File: src/rtl/adc_scan_avg.sv
// Round-robin scanner for the 8-channel SPI ADC behind adc_capture: tags each returned
// sample with the channel issued two acks earlier and averages 2^AVG_LOG2 samples per channel.
module adc_scan_avg #(
  parameter int NUM_CH   = 8,
  parameter int DATA_W   = 12,
  parameter int AVG_LOG2 = 2,
  localparam int AW      = $clog2(NUM_CH)
) (
  input  logic              clk25,
  input  logic              rst,
  input  logic [NUM_CH-1:0] en_mask,
  input  logic              adc_ready,
  input  logic [DATA_W-1:0] d_signal,
  output logic              adc_ack,
  output logic [AW-1:0]     address,
  output logic              sample_strobe,
  output logic [AW-1:0]     sample_ch,
  input  logic [AW-1:0]     rd_ch,
  output logic [DATA_W-1:0] rd_data,
  output logic              rd_valid
);

  localparam int ACC_W = DATA_W + AVG_LOG2;
  localparam int CNT_W = AVG_LOG2 + 1;
  localparam logic [CNT_W-1:0] CNT_LAST = CNT_W'((1 << AVG_LOG2) - 1);

  typedef enum logic [1:0] {S_IDLE, S_WAIT_RDY, S_ACK, S_WAIT_LOW} state_t;

  state_t              r_state;
  logic                r_ack;
  logic [AW-1:0]       r_addr;
  logic [1:0]          r_prime;
  logic [AW-1:0]       r_tag_p0;
  logic [AW-1:0]       r_tag_p1;
  logic [ACC_W-1:0]    r_acc [NUM_CH];
  logic [CNT_W-1:0]    r_cnt [NUM_CH];
  logic [DATA_W-1:0]   r_result [NUM_CH];
  logic [NUM_CH-1:0]   r_valid;
  logic                r_strobe;
  logic [AW-1:0]       r_sample_ch;
  logic [DATA_W-1:0]   r_rd_data;
  logic                r_rd_valid;

  logic                w_take;
  logic                w_last;
  logic [ACC_W-1:0]    w_sum;

  // First enabled channel strictly above cur (wrapping); cur itself if it is the only one.
  function automatic logic [AW-1:0] f_next_ch(input logic [AW-1:0] cur,
                                              input logic [NUM_CH-1:0] mask);
    logic [AW-1:0] nxt;
    logic          found;
    logic [AW-1:0] c;
    nxt   = cur;
    found = 1'b0;
    for (int i = 1; i <= NUM_CH; i++) begin
      c = AW'((int'(cur) + i) % NUM_CH);
      if (!found && mask[c]) begin
        nxt   = c;
        found = 1'b1;
      end
    end
    return nxt;
  endfunction

  function automatic logic [DATA_W-1:0] f_avg_trunc(input logic [ACC_W-1:0] sum);
    return sum[ACC_W-1:AVG_LOG2];
  endfunction

  assign w_take = (r_state == S_ACK) && (r_prime == 2'd0) && en_mask[r_tag_p1];
  assign w_last = (r_cnt[r_tag_p1] == CNT_LAST);
  assign w_sum  = r_acc[r_tag_p1] + ACC_W'(d_signal);

  // p0: handshake FSM; tag pipe shifts on every ack
  always_ff @(posedge clk25 or posedge rst) begin
    if (rst) begin
      r_state  <= S_IDLE;
      r_ack    <= 1'b0;
      r_addr   <= '0;
      r_prime  <= 2'd0;
      r_tag_p0 <= '0;
      r_tag_p1 <= '0;
    end else begin
      r_ack <= 1'b0;
      case (r_state)
        S_IDLE: begin
          r_addr <= '0;
          if (|en_mask) begin
            r_addr  <= f_next_ch(AW'(NUM_CH - 1), en_mask);
            r_prime <= 2'd2;
            r_state <= S_WAIT_RDY;
          end
        end
        S_WAIT_RDY: begin
          if (adc_ready) begin
            r_ack   <= 1'b1;
            r_state <= S_ACK;
          end
        end
        S_ACK: begin
          r_addr   <= f_next_ch(r_addr, en_mask);
          r_tag_p0 <= r_addr;
          r_tag_p1 <= r_tag_p0;
          if (r_prime != 2'd0) r_prime <= r_prime - 2'd1;
          r_state  <= S_WAIT_LOW;
        end
        S_WAIT_LOW: begin
          if (!adc_ready) r_state <= (|en_mask) ? S_WAIT_RDY : S_IDLE;
        end
        default: r_state <= S_IDLE;
      endcase
    end
  end

  // p1: accumulate tagged samples, publish averages, registered read port
  always_ff @(posedge clk25 or posedge rst) begin
    if (rst) begin
      for (int i = 0; i < NUM_CH; i++) begin
        r_acc[i]    <= '0;
        r_cnt[i]    <= '0;
        r_result[i] <= '0;
      end
      r_valid     <= '0;
      r_strobe    <= 1'b0;
      r_sample_ch <= '0;
      r_rd_data   <= '0;
      r_rd_valid  <= 1'b0;
    end else begin
      r_strobe <= w_take && w_last;
      if (w_take) begin
        if (w_last) begin
          r_result[r_tag_p1] <= f_avg_trunc(w_sum);
          r_valid[r_tag_p1]  <= 1'b1;
          r_acc[r_tag_p1]    <= '0;
          r_cnt[r_tag_p1]    <= '0;
          r_sample_ch        <= r_tag_p1;
        end else begin
          r_acc[r_tag_p1] <= w_sum;
          r_cnt[r_tag_p1] <= r_cnt[r_tag_p1] + CNT_W'(1);
        end
      end
      for (int i = 0; i < NUM_CH; i++) begin
        if (!en_mask[i]) begin
          r_acc[i]   <= '0;
          r_cnt[i]   <= '0;
          r_valid[i] <= 1'b0;
        end
      end
      r_rd_data  <= r_result[rd_ch];
      r_rd_valid <= r_valid[rd_ch];
    end
  end

  assign adc_ack       = r_ack;
  assign address       = r_addr;
  assign sample_strobe = r_strobe;
  assign sample_ch     = r_sample_ch;
  assign rd_data       = r_rd_data;
  assign rd_valid      = r_rd_valid;

endmodule
File: config.mk
export PLATFORM = asap7
export DESIGN_NAME = adc_scan_avg
export DESIGN_NICKNAME = d
export VERILOG_FILES = /design/src/rtl/adc_scan_avg.sv
export SDC_FILE = /design/constraint.sdc
export NUM_CORES = 1
export LEC_CHECK = 0
export BUFFER_PORTS_ARGS = -buffer_cell BUFx2_ASAP7_75t_R
export CORE_ASPECT_RATIO = 0.75
export CORE_UTILIZATION = 25
export CORNER = BC
export DETAILED_ROUTE_END_ITERATION = 12
export GPL_ROUTABILITY_DRIVEN = 1
export GPL_TIMING_DRIVEN = 0
export PLACE_DENSITY_LB_ADDON = 0.15
export SLEW_MARGIN = 20
export SYNTH_ARGS = -nofsm -noshare
export SYNTH_HDL_FRONTEND = slang
export SYNTH_SLANG_ARGS = --single-unit
File: constraint.sdc
# times in ps, capacitances in fF
create_clock -name clk25 -period 575 [get_ports clk25]
set_input_delay 28.75 -clock clk25 [delete_from_list [all_inputs] [get_ports clk25]]
set_output_delay 28.75 -clock clk25 [all_outputs]
set_load 1 [all_outputs]
==> qor.csv, run 1 <==
stage,metric,value,unit
grt,grt_max_degree,48,
place,place.gp.congestion,0.566,
worst_setup_path,crit_path_start_kind,flip-flop,
clock_network,insertion_delay,69,ps
logic_synthesis,ys_ff_latch,271,
floorplan,die_x,36.5,µm
sta,rsz0062_at_grt,no,
flow_run,drv_cap,0,
place,dpl-instance-area,248,µm²
clock_network,ctsResizeCount,0,
sta,finalSetupViolations,0,
worst_setup_path,crit_arrival,510,ps
sta,worst_pin_slew,129,ps
logic_synthesis,syn-cell-area,224,µm²
grt,grt_pass1_wl,10300,µm
worst_setup_path,cp_max_fo,10,
logic_synthesis,synth_top_cells_by_count,"DFFASRHQNx1, NAND2x1, INVx1, OA21x2, AO21x1",
routing,viasPerCell,8.11,
layout,nNetsFinal,1896,
routing,wl_per_cell,3.45,µm
outcome,status,"finished, final reports clean",
logic_synthesis,yosysWarningCount,1,
logic_synthesis,synthMostInstantiatedCell,DFFASRHQNx1,
floorplan,core,885,µm²
routing,drc,0,
grt,grtUsageTotal,8.44,%
layout,fillers,4059,
clock_network,clkSlewWorstSetupHoldPaths,15,ps
sta,relSlewSlack,59.7,%
logic_synthesis,synth_top_area_cell,DFFASRHQNx1,
worst_setup_path,required,626,ps
pwr,p_clk_share,25.9,%
routing,wirelength,7300,µm
logic_synthesis,synth_cells,1506,
pwr,power,2.17,mW
logic_synthesis,ys_types,53,
layout,final_area,256,µm²
pwr,combinationalPowerShare,49.7,%
layout,insertedDiodeCount,0,
pwr,swShare,45.1,%
pwr,ir_drop,2.46,mV
logic_synthesis,synth_ff_type,DFFASRHQNx1,
worst_setup_path,cp-end-kind,flip-flop,
pwr,switching_power,977,µW
layout,regArea,103,µm²
sta,timing.fmax,2.18,GHz
sta,period_needed,458,ps
floorplan,die_h,27.9,µm
sta,hold_viol_final,0,
routing,ant_nets,0,
clock_network,numCtsBuffers,17,
floorplan,ios,47,
sta,setup-tns-final,0,ps
pwr,power_leakage,137,nW
worst_hold_path,worst_hold_path_type,input pin to flip-flop,
sta,slew_viol_final,0,
clock_network,cts_tree,built,
layout,drive_gt1_share,29.9,%
logic_synthesis,synth-seq-area-share,45.9,%
sta,fin_skew,7.29,ps
floorplan,dieArea,0.00102,mm²
routing,drtIter0Drc,466,
sta,timing.final.crit_share,79.7,%
pwr,internal-power,1.19,mW
pwr,sequentialPowerShare,24.4,%
place,place_hpwl,5260,µm
pwr,pwr_density_cell,8460,mW/mm²
logic_synthesis,synth_area_leaders,"DFFASRHQNx1, NAND2x1, OA21x2",
grt,globalRouteOverflowTotal,0,
sta,whs,4.90,ps
clock_network,cts_sinks,271,
place,port_buffers,44,
floorplan,start_util,25.3,%
layout,syn2layout_area_growth,14.5,%
routing,firstDrtPassIters,5,
grt,grt_pass1_vias,14600,
clock_network,h-tree-depth,1,
logic_synthesis,ys_async_sr_fraction,100,%
floorplan,rows,95,
worst_setup_path,crit_type,flip-flop to flip-flop,
clock_network,cts_root_buf,BUFx8,
routing,via_count,17200,
logic_synthesis,yosys.area.top_type_share,45.9,%
layout,multi_input_area,105,µm²
clock_network,clock_path_buffers,3,
logic_synthesis,synth.avg_cell_area,0.149,µm²
## placed cells by master, fill, tap and decap left out, types with 22 or more instances in the layout
master | netlist | routed
AND2x2 | 30 | 30
AO21x1 | 86 | 86
AO32x1 | 60 | 60
BUFx2 | 80 | 150
BUFx3 | 22 | 22
DFFASRHQNx1 | 271 | 271
INVx1 | 141 | 140
NAND2x1 | 191 | 191
NOR2x1 | 42 | 42
OA211x2 | 72 | 72
OA21x2 | 129 | 129
OAI21x1 | 27 | 27
OAI22x1 | 80 | 80
OR2x2 | 35 | 35
OR3x1 | 45 | 45
TIEHIx1 | 1 | 271
## state kept, by name, indices dropped and copies added, names as in the netlist
signal         cells
r_tag_p1           3
r_acc            112
r_cnt             24
sample_strobe      1
r_result          96
adc_ack            1
sample_ch          3
r_valid            8
r_prime            2
rd_valid           1
rd_data           12
address            3
r_tag_p0           3
r_state            2
## final timing paths
path                       cells past startpoint  slack (ps)                  endpoint               startpoint
max in group asynchronous                      8         457  r_result[91]$_DFFE_PP0P_                      rst
max                                           15         117  r_result[46]$_DFFE_PP0P_  r_tag_p1[1]$_DFFE_PP0P_
min reg2reg                                    1          38     r_acc[75]$_DFFE_PP0P_    r_acc[75]$_DFFE_PP0P_
min in group asynchronous                      6          14      r_cnt[0]$_DFFE_PP0P_                      rst
max reg2reg                                   15         117  r_result[46]$_DFFE_PP0P_  r_tag_p1[1]$_DFFE_PP0P_
min                                            5           5    r_valid[3]$_DFFE_PP0P_               en_mask[3]
## critical path, stage by stage (launching register included)
cell and delay, ps:
DFFASRHQNx1 61, BUFx2 36, AND2x2 27, AO33x2 32, OA21x2 22, MAJx2 25
MAJx2 21, INVx1 10, FAx1 30, MAJx2 31, MAJx2 21, AO21x1 17
AO21x1 16, XOR2x2 32, BUFx3 25, OA21x2 21
## what timing repair did
| item | in CTS | in global routing |
|---|---|---|
| setup buffers | 0 | 0 |
| hold buffers | 22 | 0 |
| hold endpoints to repair | 107 | 0 |
## layout make-up
| cell class | count | share of cell area (%) |
|---|---|---|
| sequential | 271 | 40.1 |
| inverter | 143 | 2.48 |
| timing repair buffer | 73 | 2.75 |
| buffer | 114 | 3.70 |
| tap | 238 | 2.71 |
| multi-input combinational | 977 | 41.1 |
| clock buffer | 24 | 2.30 |
| tie | 271 | 4.63 |
| clock inverter | 5 | 0.268 |
## routing by layer
layer  routed length [µm]  vias up  track usage, %
M7                      0        -               0
M6                      0        0               0
M5                    152        0            1.20
M4                    690       87            2.37
M3                   3160     1045            15.1
M2                   3300    10300            22.7
M1                      -     5745               -
## through the flow
step           utilization (%)  worst slack (ps)  std cells
2_1_floorplan                -              29.8       1776
3_3_place_gp              27.8              -204       2058
3_5_place_dp              28.0               129       2065
4_1_cts                   28.9               121       2116
5_1_grt                   28.9               107       2116
6_report                  28.9               117       2116
## cell families (layout without fill, tap and decap cells)
| group | Yosys count | count (layout) | share of synthesized area [%] |
|---|---|---|---|
| xor gates and xnor gates | 29 | 29 | 2.09 |
| and+or+nand+nor | 417 | 417 | 17.0 |
| other | 1 | 271 | 0.0195 |
| DFF | 271 | 271 | 45.9 |
| buffers and inverters | 257 | 359 | 7.06 |
| AOI/OAI and AO/OA | 518 | 518 | 27.1 |
| adders and majority gates | 13 | 13 | 0.828 |
## power by group through the flow
stage	logic, mW	clock network (mW)	registers, mW
2_1_floorplan	0.839	0	0.548
3_3_place_gp	1.06	0	0.555
3_5_place_dp	1.07	0	0.541
4_1_cts	1.08	0.573	0.529
5_1_grt	1.12	0.593	0.529
6_report	1.08	0.561	0.528
(Power assumes the default switching activity.)
==> run 2: changes to the inputs <==
==> constraint.sdc (replaced) <==
# times in ps, capacitances in fF
create_clock -name clk25 -period 430 [get_ports clk25]
set_input_delay 21.5 -clock clk25 [delete_from_list [all_inputs] [get_ports clk25]]
set_output_delay 21.5 -clock clk25 [all_outputs]
set_load 1 [all_outputs]
==> run 2 against run 1 <==
Register-to-register slack worse by 110 ps. Worst setup slack worse by 110 ps. First-iteration DRC count is 11% lower. Global-route usage hardly changed. Non-clock buffer count is 6 higher. Sequential share of layout area is 0.069 points higher. Count of clock-buffer cells in the layout is 1 lower. Combinational power is 34% higher. Clock power is 31% higher. Routed wire length is 1.0% higher.
==> qor.csv, run 2 (synthesis results as in run 1) <==
stage,metric,value,unit,change
worst_setup_path,crit_type,flip-flop to flip-flop,,
grt,globalRouteOverflowTotal,0,,unchanged
worst_hold_path,holdCritStartpoint,rd_ch[2],,
sta,timing.fmax,2.37,GHz,+8.5%
pwr,power_leakage,136,nW,-0.34%
clock_network,insertion_delay,69,ps,about the same
floorplan,dieArea,0.00102,mm²,unchanged
worst_setup_path,cp-startpoint,r_tag_p1[1]$_DFFE_PP0P_,,
sta,timing.final.crit_share,98.3,%,+19 points
flow_run,drv_cap,0,,unchanged
layout,insertedDiodeCount,0,,unchanged
grt,grt_pass1_wl,10200,µm,-0.35%
layout,regMostFlops,r_acc,,
layout,syn2layout_area_growth,14.3,%,
outcome,status,"finished, final reports clean",,
sta,finalSetupViolations,0,,unchanged
place,place.gp.congestion,0.581,,+2.6%
floorplan,start_util,25.3,%,unchanged
sta,worst_pin_slew,178,ps,+49.3 ps
clock_network,clkSlewWorstSetupHoldPaths,16,ps,about the same
routing,drc,0,,unchanged
sta,hold_viol_final,0,,unchanged
routing,ant_nets,0,,unchanged
place,place_hpwl,5240,µm,-0.44%
routing,viasPerCell,8.11,,about the same
worst_setup_path,cp-end-kind,flip-flop,,
clock_network,clock_path_buffers,3,,unchanged
floorplan,ios,47,,unchanged
clock_network,cts_tree,built,,
sta,whs,3.14,ps,-1.76 ps
grt,grt_pass1_vias,14500,,-0.58%
clock_network,cts_sinks,271,,unchanged
sta,setup_ws,7.50,ps,-109 ps
pwr,power,2.90,mW,+34%
place,port_buffers,44,,unchanged
clock_network,numCtsBuffers,17,,unchanged
sta,relSlewSlack,44.3,%,-15 points
routing,firstDrtPassIters,4,,-1
floorplan,die_x,36.5,µm,unchanged
layout,drive_gt1_share,30.2,%,+0.28 points
worst_setup_path,crit-reg2reg-launch,r_tag_p1[1]$_DFFE_PP0P_,,
worst_setup_path,required,480,ps,-146 ps
sta,slew_viol_final,0,,unchanged
floorplan,die_h,27.9,µm,unchanged
worst_hold_path,worst_hold_path_type,input pin to flip-flop,,
floorplan,rows,95,,unchanged
place,place_ws,-13.9,ps,-143 ps
layout,largest_registers,"r_acc x112, r_result x96, r_cnt x24",,
pwr,ir_drop,3.29,mV,+34%
grt,grt_max_degree,78,,+63%
worst_setup_path,crit_arrival,473,ps,-37 ps
layout,final_cell_mix,"DFFASRHQNx1, TIEHIx1, NAND2x1",,
layout,nNetsFinal,1902,,+0.32%
clock_network,h-tree-depth,1,,unchanged
clock_network,cts_root_buf,BUFx8,,
sta,fin_skew,7.33,ps,+0.0432 ps
pwr,pwr_density_cell,11300,mW/mm²,+34%
routing,wirelength,7370,µm,+1.0%
worst_setup_path,r2r_slack,8,ps,-109 ps
worst_setup_path,cp_max_fo,10,,unchanged
grt,grtUsageTotal,8.47,%,+0.032 points
sta,rsz0062_at_grt,no,,
routing,drtIter0Drc,415,,-11%
layout,largest_register_ffs,112,,unchanged
routing,wl_per_cell,3.47,µm,+0.71%
floorplan,core,885,µm²,unchanged
routing,via_count,17200,,+0.26%
worst_setup_path,crit_path_start_kind,flip-flop,,
sta,period_needed,422,ps,-35.9 ps
==> run 2: changes by cell type in the layout (fill, tap and decap cells not counted), sizes merged <==
cell / change
INV: +2
BUF: +5
CKINVDC: -1
==> run 2: path summary, 6_finish.rpt <==
kind | to | cells past startpoint
setup / recovery | r_result[8]$_DFFE_PP0P_ | 15
hold / removal | rd_valid$_DFF_PP0_ | 4
setup reg to reg | r_result[8]$_DFFE_PP0P_ | 15
hold reg to reg | r_acc[15]$_DFFE_PP0P_ | 1
max in group asynchronous | r_acc[44]$_DFFE_PP0P_ | 7
min in group asynchronous | adc_ack$_DFF_PP0_ | 6
==> run 2: worst max-delay path, cell delays in order (launching register included) <==
cell and delay (ps):
DFFASRHQNx1 52, INVx1 13, BUFx3 22, AND2x2 23
AO33x2 32, OA21x2 22, FAx1 41, NOR2x1 17
OA31x2 21, MAJx2 21, AND5x1 18, OR3x1 22
AOI21x1 13, XNOR2x1 25, BUFx3 30, OA21x2 22
==> run 2: final cells by class <==
type	instances	area, µm²
inverter	143	6.39
tie	271	11.9
timing repair buffer	79	6.78
fill	4054	629
buffer	114	9.58
sequential	271	103
clock inverter	6	0.496
tap	238	6.94
multi-input combinational	977	105
clock buffer	23	5.72
==> run 2: through the flow <==
step / utilization, % / TNS [ps] / cell area [µm²] / instances
after floorplan: - / 0 / 236 / 1776
after global placement: 27.8 / -129 / 246 / 2058
after detailed placement: 27.9 / -123 / 247 / 2062
after CTS: 28.9 / 0 / 256 / 2122
after global routing: 28.9 / 0 / 256 / 2122
final: 28.9 / 0 / 256 / 2122
==> run 2: timing repair <==
item / CTS / global route
hold buffers: 29 / 0
setup endpoints to repair: 10 / 11
cloned: 0 / 0
hold endpoints to repair: 152 / 0
pin swaps: 1 / 1
gates resized for setup: 2 / 3
setup buffers: 2 / 0
==> run 2: where the power goes <==
group          total, mW  switching (mW)  internal [mW]
Combinational       1.45           0.929          0.525
Sequential         0.706          0.0210          0.685
Clock              0.735           0.360          0.375
Total               2.90            1.31           1.58
==> run 2: routing by layer <==
metal	routed length, µm	share of wire, %	track usage, %
M7	0	0	0
M6	0	0	0
M5	120	1.6	0.988
M4	713	9.7	2.39
M3	3140	43	15.0
M2	3400	46	23.3
